## src/rtl/pc_gen_pkg.sv

```systemverilog
// pc_pkg: shared types and constants for the program-counter generator.
// Revision 1.0
`default_nettype none

package pc_pkg;

   typedef enum logic [2:0] {
      SRC_TRAP = 3'd0,
      SRC_MRET = 3'd1,
      SRC_BR   = 3'd2,
      SRC_RET  = 3'd3,
      SRC_SEQ  = 3'd4,
      SRC_HOLD = 3'd5
   } src_e;

   typedef enum logic [0:0] {
      S_BOOT = 1'b0,
      S_RUN  = 1'b1
   } state_e;

   localparam int INC_C = 2;
   localparam int INC_W = 4;

endpackage

`default_nettype wire

```

## src/rtl/pc_gen_if.sv

```systemverilog
// pc_gen_if: control, redirect and fetch-side signals of the PC generator.
// Revision 1.0
`default_nettype none

interface pc_gen_if #(
   parameter int XLEN = 32
);
   logic            stall_i;
   logic            fetch_ready_i;
   logic            is_compressed_i;
   logic            branch_taken_i;
   logic [XLEN-1:0] branch_target_i;
   logic            call_i;
   logic            ret_i;
   logic            trap_i;
   logic [XLEN-1:0] trap_vector_i;
   logic            mret_i;
   logic [XLEN-1:0] epc_i;
   logic [XLEN-1:0] pc_o;
   logic [XLEN-1:0] pc_plus_o;
   logic            fetch_valid_o;
   logic            misalign_o;
   logic [XLEN-1:0] misalign_addr_o;
   logic            ras_empty_o;

   modport master (
      output stall_i, fetch_ready_i, is_compressed_i, branch_taken_i, branch_target_i,
             call_i, ret_i, trap_i, trap_vector_i, mret_i, epc_i,
      input  pc_o, pc_plus_o, fetch_valid_o, misalign_o, misalign_addr_o, ras_empty_o
   );

   modport slave (
      input  stall_i, fetch_ready_i, is_compressed_i, branch_taken_i, branch_target_i,
             call_i, ret_i, trap_i, trap_vector_i, mret_i, epc_i,
      output pc_o, pc_plus_o, fetch_valid_o, misalign_o, misalign_addr_o, ras_empty_o
   );
endinterface

`default_nettype wire

```

## src/rtl/pc_gen_ras.sv

```systemverilog
// pc_ras: circular return-address stack; a push when full overwrites the oldest entry.
// Revision 1.0
`default_nettype none

module pc_ras #(
   parameter int XLEN  = 32,
   parameter int DEPTH = 4
) (
   input  wire logic                     clk,
   input  wire logic                     reset_ni,
   input  wire logic                     i_push,
   input  wire logic                     i_pop,
   input  wire logic [XLEN-1:0]          i_data,
   output logic      [XLEN-1:0]          o_top,
   output logic                          o_empty,
   output logic      [$clog2(DEPTH):0]   o_count
);
   localparam int PW = $clog2(DEPTH);
   localparam int CW = PW + 1;

   logic [XLEN-1:0] r_mem [DEPTH];
   logic [PW-1:0]   r_top;
   logic [CW-1:0]   r_count;
   logic            w_pop;
   logic [PW-1:0]   w_top_inc;

   assign w_pop     = i_pop && (r_count != '0);
   assign w_top_inc = r_top + PW'(1);

   always_ff @(posedge clk) begin
      if (!reset_ni) begin
         r_top   <= '0;
         r_count <= '0;
      end else if (i_push && !w_pop) begin
         r_top <= w_top_inc;
         if (r_count != CW'(DEPTH)) begin
            r_count <= r_count + CW'(1);
         end
      end else if (w_pop && !i_push) begin
         r_top   <= r_top - PW'(1);
         r_count <= r_count - CW'(1);
      end
   end

   // Storage carries no reset: entries are only read while the count is non-zero.
   always_ff @(posedge clk) begin
      if (reset_ni) begin
         if (i_push && w_pop) begin
            r_mem[r_top] <= i_data;
         end else if (i_push) begin
            r_mem[w_top_inc] <= i_data;
         end
      end
   end

   assign o_top   = r_mem[r_top];
   assign o_empty = (r_count == '0);
   assign o_count = r_count;

endmodule

`default_nettype wire

```

## src/rtl/pc_gen.sv

```systemverilog
// pc_gen: fetch PC register with prioritised next-PC selection, misalignment check and RAS.
// Revision 1.0
`default_nettype none

module pc_gen
   import pc_pkg::*;
#(
   parameter int              XLEN         = 32,
   parameter logic [XLEN-1:0] RESET_VECTOR = 32'h8000_0000,
   parameter int              SUPPORT_C    = 0,
   parameter int              RAS_DEPTH    = 4
) (
   input wire logic clk,
   input wire logic reset_ni,
   pc_gen_if.slave  bus
);
   localparam logic [XLEN-1:0] ALIGN_MASK = (SUPPORT_C != 0) ? XLEN'(1) : XLEN'(3);

   state_e            r_state;
   state_e            w_state_nxt;
   src_e              w_src;
   logic [XLEN-1:0]   r_pc;
   logic              r_misalign;
   logic [XLEN-1:0]   r_misalign_addr;
   logic [XLEN-1:0]   w_inc;
   logic [XLEN-1:0]   w_pc_plus;
   logic [XLEN-1:0]   w_next_pc;
   logic [XLEN-1:0]   w_tgt;
   logic [XLEN-1:0]   w_ret_tgt;
   logic              w_bad;
   logic              w_push;
   logic              w_pop;
   logic [XLEN-1:0]   w_ras_top;
   logic              w_ras_empty;
   logic [$clog2(RAS_DEPTH):0] w_ras_count;

   assign w_inc     = ((SUPPORT_C != 0) && bus.is_compressed_i) ? XLEN'(INC_C) : XLEN'(INC_W);
   assign w_pc_plus = reset_ni ? (r_pc + w_inc) : (RESET_VECTOR + XLEN'(INC_W));
   assign w_ret_tgt = (w_ras_count != '0) ? w_ras_top : bus.branch_target_i;

   always_comb begin
      w_state_nxt = S_RUN;
      w_src       = SRC_HOLD;
      w_tgt       = bus.branch_target_i;
      w_next_pc   = r_pc;
      w_bad       = 1'b0;
      if (r_state == S_RUN) begin
         if (bus.trap_i)                                w_src = SRC_TRAP;
         else if (bus.mret_i)                           w_src = SRC_MRET;
         else if (bus.branch_taken_i)                   w_src = SRC_BR;
         else if (bus.ret_i)                            w_src = SRC_RET;
         else if (bus.fetch_ready_i && !bus.stall_i)    w_src = SRC_SEQ;
      end
      if (w_src == SRC_RET) begin
         w_tgt = w_ret_tgt;
      end
      if ((w_src == SRC_BR) || (w_src == SRC_RET)) begin
         w_bad = |(w_tgt & ALIGN_MASK);
      end
      case (w_src)
         SRC_TRAP: w_next_pc = bus.trap_vector_i & ~ALIGN_MASK;
         SRC_MRET: w_next_pc = bus.epc_i & ~ALIGN_MASK;
         SRC_BR,
         SRC_RET:  w_next_pc = w_bad ? r_pc : w_tgt;
         SRC_SEQ:  w_next_pc = w_pc_plus;
         default:  w_next_pc = r_pc;
      endcase
   end

   assign w_push = (w_src == SRC_BR) && bus.call_i && !w_bad;
   assign w_pop  = (w_src == SRC_RET) && (w_ras_count != '0);

   always_ff @(posedge clk) begin
      if (!reset_ni) begin
         r_state         <= S_BOOT;
         r_pc            <= RESET_VECTOR;
         r_misalign      <= 1'b0;
         r_misalign_addr <= '0;
      end else begin
         r_state    <= w_state_nxt;
         r_pc       <= w_next_pc;
         r_misalign <= w_bad;
         if (w_bad) begin
            r_misalign_addr <= w_tgt;
         end
      end
   end

   pc_ras #(
      .XLEN  (XLEN),
      .DEPTH (RAS_DEPTH)
   ) u_ras (
      .clk      (clk),
      .reset_ni (reset_ni),
      .i_push   (w_push),
      .i_pop    (w_pop),
      .i_data   (w_pc_plus),
      .o_top    (w_ras_top),
      .o_empty  (w_ras_empty),
      .o_count  (w_ras_count)
   );

   assign bus.pc_o            = r_pc;
   assign bus.pc_plus_o       = w_pc_plus;
   assign bus.fetch_valid_o   = (r_state == S_RUN);
   assign bus.misalign_o      = r_misalign;
   assign bus.misalign_addr_o = r_misalign_addr;
   assign bus.ras_empty_o     = w_ras_empty;

endmodule

`default_nettype wire

```

## src/flat_wrapper.sv

```systemverilog
// flat-port wrapper written by rule: the top's interface ports become plain ports
module pc_gen_flat import pc_pkg::*;
#(
   parameter int              XLEN         = 32,
   parameter logic [XLEN-1:0] RESET_VECTOR = 32'h8000_0000,
   parameter int              SUPPORT_C    = 0,
   parameter int              RAS_DEPTH    = 4
)
  (clk, reset_ni, bus_stall_i, bus_fetch_ready_i, bus_is_compressed_i, bus_branch_taken_i, bus_branch_target_i, bus_call_i, bus_ret_i, bus_trap_i, bus_trap_vector_i, bus_mret_i, bus_epc_i, bus_pc_o, bus_pc_plus_o, bus_fetch_valid_o, bus_misalign_o, bus_misalign_addr_o, bus_ras_empty_o);
  pc_gen_if #(.XLEN(XLEN)) bus_i ();
  input wire logic clk;
  input wire logic reset_ni;
  input wire logic [$bits(bus_i.stall_i)-1:0] bus_stall_i;
  input wire logic [$bits(bus_i.fetch_ready_i)-1:0] bus_fetch_ready_i;
  input wire logic [$bits(bus_i.is_compressed_i)-1:0] bus_is_compressed_i;
  input wire logic [$bits(bus_i.branch_taken_i)-1:0] bus_branch_taken_i;
  input wire logic [$bits(bus_i.branch_target_i)-1:0] bus_branch_target_i;
  input wire logic [$bits(bus_i.call_i)-1:0] bus_call_i;
  input wire logic [$bits(bus_i.ret_i)-1:0] bus_ret_i;
  input wire logic [$bits(bus_i.trap_i)-1:0] bus_trap_i;
  input wire logic [$bits(bus_i.trap_vector_i)-1:0] bus_trap_vector_i;
  input wire logic [$bits(bus_i.mret_i)-1:0] bus_mret_i;
  input wire logic [$bits(bus_i.epc_i)-1:0] bus_epc_i;
  output wire logic [$bits(bus_i.pc_o)-1:0] bus_pc_o;
  output wire logic [$bits(bus_i.pc_plus_o)-1:0] bus_pc_plus_o;
  output wire logic [$bits(bus_i.fetch_valid_o)-1:0] bus_fetch_valid_o;
  output wire logic [$bits(bus_i.misalign_o)-1:0] bus_misalign_o;
  output wire logic [$bits(bus_i.misalign_addr_o)-1:0] bus_misalign_addr_o;
  output wire logic [$bits(bus_i.ras_empty_o)-1:0] bus_ras_empty_o;
  assign bus_i.stall_i = bus_stall_i;
  assign bus_i.fetch_ready_i = bus_fetch_ready_i;
  assign bus_i.is_compressed_i = bus_is_compressed_i;
  assign bus_i.branch_taken_i = bus_branch_taken_i;
  assign bus_i.branch_target_i = bus_branch_target_i;
  assign bus_i.call_i = bus_call_i;
  assign bus_i.ret_i = bus_ret_i;
  assign bus_i.trap_i = bus_trap_i;
  assign bus_i.trap_vector_i = bus_trap_vector_i;
  assign bus_i.mret_i = bus_mret_i;
  assign bus_i.epc_i = bus_epc_i;
  assign bus_pc_o = bus_i.pc_o;
  assign bus_pc_plus_o = bus_i.pc_plus_o;
  assign bus_fetch_valid_o = bus_i.fetch_valid_o;
  assign bus_misalign_o = bus_i.misalign_o;
  assign bus_misalign_addr_o = bus_i.misalign_addr_o;
  assign bus_ras_empty_o = bus_i.ras_empty_o;
  pc_gen #(.XLEN(XLEN), .RESET_VECTOR(RESET_VECTOR), .SUPPORT_C(SUPPORT_C), .RAS_DEPTH(RAS_DEPTH)) u_core (.clk(clk), .reset_ni(reset_ni), .bus(bus_i));
endmodule
```

## config.mk

```make
export PLATFORM = asap7
export DESIGN_NAME = pc_gen_flat
export DESIGN_NICKNAME = d
export VERILOG_FILES = /design/src/rtl/pc_gen_pkg.sv /design/src/rtl/pc_gen_if.sv /design/src/rtl/pc_gen_ras.sv /design/src/rtl/pc_gen.sv /design/src/flat_wrapper.sv
export SDC_FILE = /design/constraint.sdc
export NUM_CORES = 1
export LEC_CHECK = 0
export BUFFER_PORTS_ARGS = -buffer_cell BUFx4_ASAP7_75t_R
export CORE_MARGIN = 1.2
export CORE_UTILIZATION = 50
export CORNER = WC
export CTS_CLUSTER_DIAMETER = 5
export CTS_CLUSTER_SIZE = 24
export DETAILED_ROUTE_END_ITERATION = 7
export PLACE_DENSITY = 0.73
export SLEW_MARGIN = 20
export SYNTH_ARGS = -nofsm -noshare
export SYNTH_HDL_FRONTEND = slang
export SYNTH_SLANG_ARGS = --single-unit
```

## constraint.sdc

```tcl
# times in ps, capacitances in fF
create_clock -name clk -period 690 [get_ports clk]
set_input_delay 0 -clock clk [delete_from_list [all_inputs] [get_ports clk]]
set_output_delay 0 -clock clk [all_outputs]
set_load 0.5 [all_outputs]
```

# == Word-level counts from Yosys, hierarchy flattened ==
# Memory sizes are Yosys's and may differ from the RTL's. A register that Yosys moved wholly into a read port is not among the register bits.
# Index checks and enable logic that the tools add are counted.
# Widths: inputs -> output; s select.
# word_totals
reg_bits,71
mem_bits_rw,128
in_bits,106
memories,1
# op_classes
addsub,5
n_eq_ne,7
n_mux,30
n_reduce_logical,23
# memory_table
name,words,word_bits,rd,rd_clocked_by_memory_dff,write_ports,line_no,rtl
u_core.u_ras.r_mem,4,32,1,1,1,pc_gen_ras.sv:21,logic [XLEN-1:0] r_mem [DEPTH];
# op_table
operator,n
$mux 32,5
$pmux 32 s4,1
$add 32x3->32 const B,1
$reduce_or 32->1,1
$mux 3,8
$mux 1,11
$mux 2,5
$logic_and 1x1->1,8
$eq 3x2->1 const B,2
$logic_not 3->1,2
$logic_not 1->1,4
$reduce_and 2->1,2
$reduce_bool 4->1,1
$reduce_or 2->1,2
$add 3x1->3 const B,1
$eq 3x1->1 const B,1
$eq 3x3->1 const B,1
$ne 3x3->1 const B,1
$reduce_bool 3->1,1
$sub 3x1->3 const B,1
$add 2x1->2 const B,1
$ne 2x1->1 const B,1
$ne 2x2->1 const B,1
$reduce_bool 2->1,1
2 further kinds,2

# == Logic depth before layout (Yosys ltp) ==
# logic_depth
ltp_word,20
depth_mapped,12
mapped_depth_nobuf,8

# == Cells and area by module ==
# From an unflattened synthesis, not the netlist that was laid out.
# hier_totals
cells_unflattened,1626
area_unflattened_um2,194.206
# modules_own_cells
module,n_inst,cells_per_inst,area_each_um2,seq_area_each_um2
pc_ras,1,974,121.204,39.366
pc_gen,1,652,73.002,19.246

# == Worst setup path before layout ==
# Ideal clock, no wire load.
# synth_timing
kind,register to register
startpoint,"reg u_core.r_pc[2], in the netlist u_core.bus.pc_o[2]"
endpoint,"reg u_core.r_pc[18], in the netlist u_core.bus.pc_o[18]"
setup_ps,27.6
arrival_time_ps,579.5
slack_ps,83.0
stages_incl_launch_ff,13
path_buffers,4
period_less_slack_ps,607.0
path_cell_list,DFFHQNx1 -> BUFx6f -> OR5x1 -> BUFx6f -> OR4x1 -> OR4x1 -> OAI21x1 -> AND3x1 -> BUFx3 -> AO222x2 -> OR3x1 -> OA211x2 -> BUFx2
# synth_between
elab_chain_len,3
# synth_rtl
item,line_no,rtl
start: declaration,pc_gen.sv:22,logic [XLEN-1:0] r_pc;
start signal: assignment,pc_gen.sv:81,r_pc <= w_next_pc;
$add 32x3->32,pc_gen.sv:38,assign w_pc_plus = reset_ni ? (r_pc + w_inc) : (RESET_VECTOR + XLEN'(INC_W));
$mux 32,pc_gen.sv:38,
net bus_pc_plus_o[18],flat_wrapper.sv:25,output wire logic [$bits(bus_i.pc_plus_o)-1:0] bus_pc_plus_o;
$pmux 32 s4,pc_gen.sv:60,case (w_src)
# The timed path passes the listed nets, and every way through them passes these cells.
# A chain may end at the register's enable or synchronous reset.

# == Final worst setup path ==
# layout_timing
startpoint,"reg u_core.r_pc[2], in the netlist u_core.bus.pc_o[2]"
endpoint,out bus_pc_plus_o[29]
# layout_between
elab_chain_len,2
# layout_rtl
item,line_no
$add 32x3->32,pc_gen.sv:38
$mux 32,pc_gen.sv:38
end: declaration,flat_wrapper.sv:25
# Every way passes these cells.

==> metrics.cfg <==
[layout]
diodes = 0
drive_above_1_share = 0.545
nets = 1735
stdcell_count = 1777
fillCellCount = 1566
syn_to_final_growth_pct = 26.4
final_core_util = 0.647

[critical_path]
critPathTopFamily = simple AND/OR/NAND/NOR gates
required_ps = 690
crit_type = reg -> out
cp-end-kind = output pin
worst_path_max_delay_cell = OR5x1
crit_arrival_ps = 669
path_common_cell = OR3x2
critical_path_buf_inv_count = 2
crit_chain = OR5x1 -> OR3x2 -> OR3x2 -> OR3x1 -> AOI211x1 -> BUFx3 -> BUFx4
slowest_delay_ps = 91
cp-start-kind = flip-flop
cp_max_fo = 8

[clock_network]
root_buffer = BUFx4
htree_levels = 1
cts_sinks = 201
clock_latency_ps = 143
path_clk_slew_ps = 26
cts-buffers-inserted = 26
cts_tree = done
cts_buffer_depth = 3

[synth]
synth_flop_cell = DFFHQNx1
synth_seq_area_share = 0.376
synthArstFlopShare = 0
yosys.area_share.simple = 0.229
syn_inst = 1288
syn_nets = 1394
syn_area_per_cell_um2 = 0.121
synth.distinct_cells = 30
ys_ff_latch = 201
synthAdderAreaFrac = 0
synth_compound_area_frac = 0.284
synth_comb_area_leader = compound AO/OA/AOI/OAI gates
syn_area_um2 = 156
yosys_warnings = 1
synth_xor_area_frac = 0.00926

[status]
status = finished, final reports clean

[detailed_routing]
vias = 13000
dr_wl_m4_um = 496
routedWlPerCell_um = 2.26
first_pass_iters = 4
drt-total-wl_um = 4020
drtIter0Drc = 304
wl_m2_um = 1580
viasPerCell = 7.31
drc_errors = 0
ant_nets = 0
wl_m3_um = 1760

[timing]
worstMarginPinSlew_ps = 242
timing.fmax_mhz = 1490
timing.hold.ws_ps = 10.6
finClkSkew_ps = 13.4
max_slew_margin = 0.244
fin_crit_ps = 669
slew_viol_final = 0
final.setup.tns_ps = 0
hold_viol_final = 0
finalSetupViolations = 0
fin_crit_sh = 0.969
rsz0062_at_grt = yes

[floorplanning]
core_area_um2 = 304
die_width_um = 20.1
ios = 205
die_area_um2 = 402
die_y_um = 20.1
fp-row-count = 64
initial_core_util = 0.512

[place]
dp_hpwl_um = 2670
io_buffers = 199
globalplace.congestion = 0.572
dp.cells = 1520

[job]
max_cap_viol_count = 0

[power_and_ir_drop]
power_density_mw_per_mm2 = 3670
p_leak_nw = 2900
ir_drop_v = 0.00160

[worst_hold_path]
min-delay-path-class = in -> reg

[grt]
grt_pass1_vias = 11600
grt_max_degree = 77
grt_util_all_layers = 0.116
grt-ovfl-total = 0
grt_pass1_wl_um = 6100

## metal layers
metal	track usage	up-vias	share of wire
M7	0	-	0
M6	0	0	0
M5	0.0317	0	0.044
M4	0.0286	155	0.12
M3	0.213	1012	0.44
M2	0.294	6837	0.39
M1	-	4993	-
## worst reg2reg max path: cells and delay by family (launching register included)
| family | cells | stage delay, ps |
|---|---|---|
| and+or+nand+nor | 1 | 49 |
| DFF | 1 | 106 |
| buffers and inverters | 4 | 203 |
| AOI/OAI and AO/OA | 6 | 294 |
## through the flow
step | area, um^2 | power, mW | setup WS, ps
floorplan | 156 | 0.400 | 83.0
global placement | 173 | 0.433 | 76.1
detailed placement | 173 | 0.433 | 69.2
CTS | 196 | 0.722 | 4.44
global route | 197 | 0.740 | -1.08
finish | 197 | 0.723 | 21.1
## layout by cell type, fill, tap and decap left out, types with 23 or more instances in the layout
master    instances
OA21x2          234
BUFx2           223
NAND2x1         212
BUFx4           202
DFFHQNx1        200
INVx1           144
OA211x2          87
OR3x1            47
NOR2x1           45
AO21x1           43
AND2x2           41
BUFx8            24
AO222x2          23
## flip-flops by register name (all words and copies together), names as in the netlist, named ones only
register,count
u_core.bus.misalign_o,1
u_core.u_ras.r_top,2
u_core.u_ras.o_count,3
u_core.bus.pc_o,32
u_core.u_ras.r_mem,128
u_core.bus.fetch_valid_o,1
u_core.bus.misalign_addr_o,32
## report_power, final
group | switching, mW | internal, mW | leakage [nW]
Clock | 0.112 | 0.165 | 155
Sequential | 0.0142 | 0.297 | 624
Combinational | 0.0491 | 0.0823 | 2130
## cell families after synthesis
group,Yosys count
DFF,201
buffers and inverters,271
and+or+nand+nor,401
xor gates and xnor gates,9
AOI/OAI and AO/OA,406
## cell usage after synthesis (all sizes together), types with 2 or more instances
cell | number | area, um^2
NOR3 | 2 | 0.321
DFFHQN | 201 | 58.6
AO21 | 43 | 3.76
NOR2 | 45 | 3.94
OA21 | 234 | 23.9
XNOR2 | 8 | 1.28
NAND2 | 212 | 18.5
AO222 | 23 | 4.02
AND2 | 41 | 3.59
OR3 | 49 | 4.32
OA211 | 87 | 10.1
INV | 144 | 6.30
OR5 | 3 | 0.350
OR2 | 11 | 0.962
OR4 | 12 | 1.22
OAI21 | 5 | 0.583
AND3 | 22 | 1.92
AO32 | 4 | 0.467
AO221 | 7 | 1.02
BUF | 127 | 9.56
AND4 | 2 | 0.204
## worst paths after layout
path	startpoint	cells after the start	slack [ps]	end
worst max-delay path	u_core.bus.pc_o[2]	7	21	bus_pc_plus_o[29]
worst min-delay path	bus_branch_target_i[31]	5	11	u_core.bus.misalign_addr_o[31]
worst max register to register	flip-flop	11	27	u_core.bus.pc_o[16]
worst min register to register	u_core.u_ras.r_mem[2][0]	2	98	u_core.u_ras.r_mem[2][0]
## cell type report
cell class | instances | area, um^2 | area share
Tap cell | 128 | 3.73 | 0.0190
Clock buffer | 37 | 6.98 | 0.0355
Clock inverter | 11 | 1.31 | 0.00666
Sequential cell | 201 | 58.6 | 0.298
Inverter | 144 | 6.30 | 0.0320
Multi-Input combinational cell | 816 | 81.4 | 0.414
Timing Repair Buffer | 440 | 38.5 | 0.196
## what timing repair did
| action | 4_1_cts | 5_1_grt |
|---|---|---|
| resized for setup | 0 | 4 |
| endpoints found under the setup margin | 3 | 5 |
| setup buffers | 3 | 4 |
| hold buffers | 200 | 2 |
| hold endpoints to repair | 72 | 2 |
| pin swaps | 0 | 2 |
Note: power is estimated with default switching activity, not from simulation.
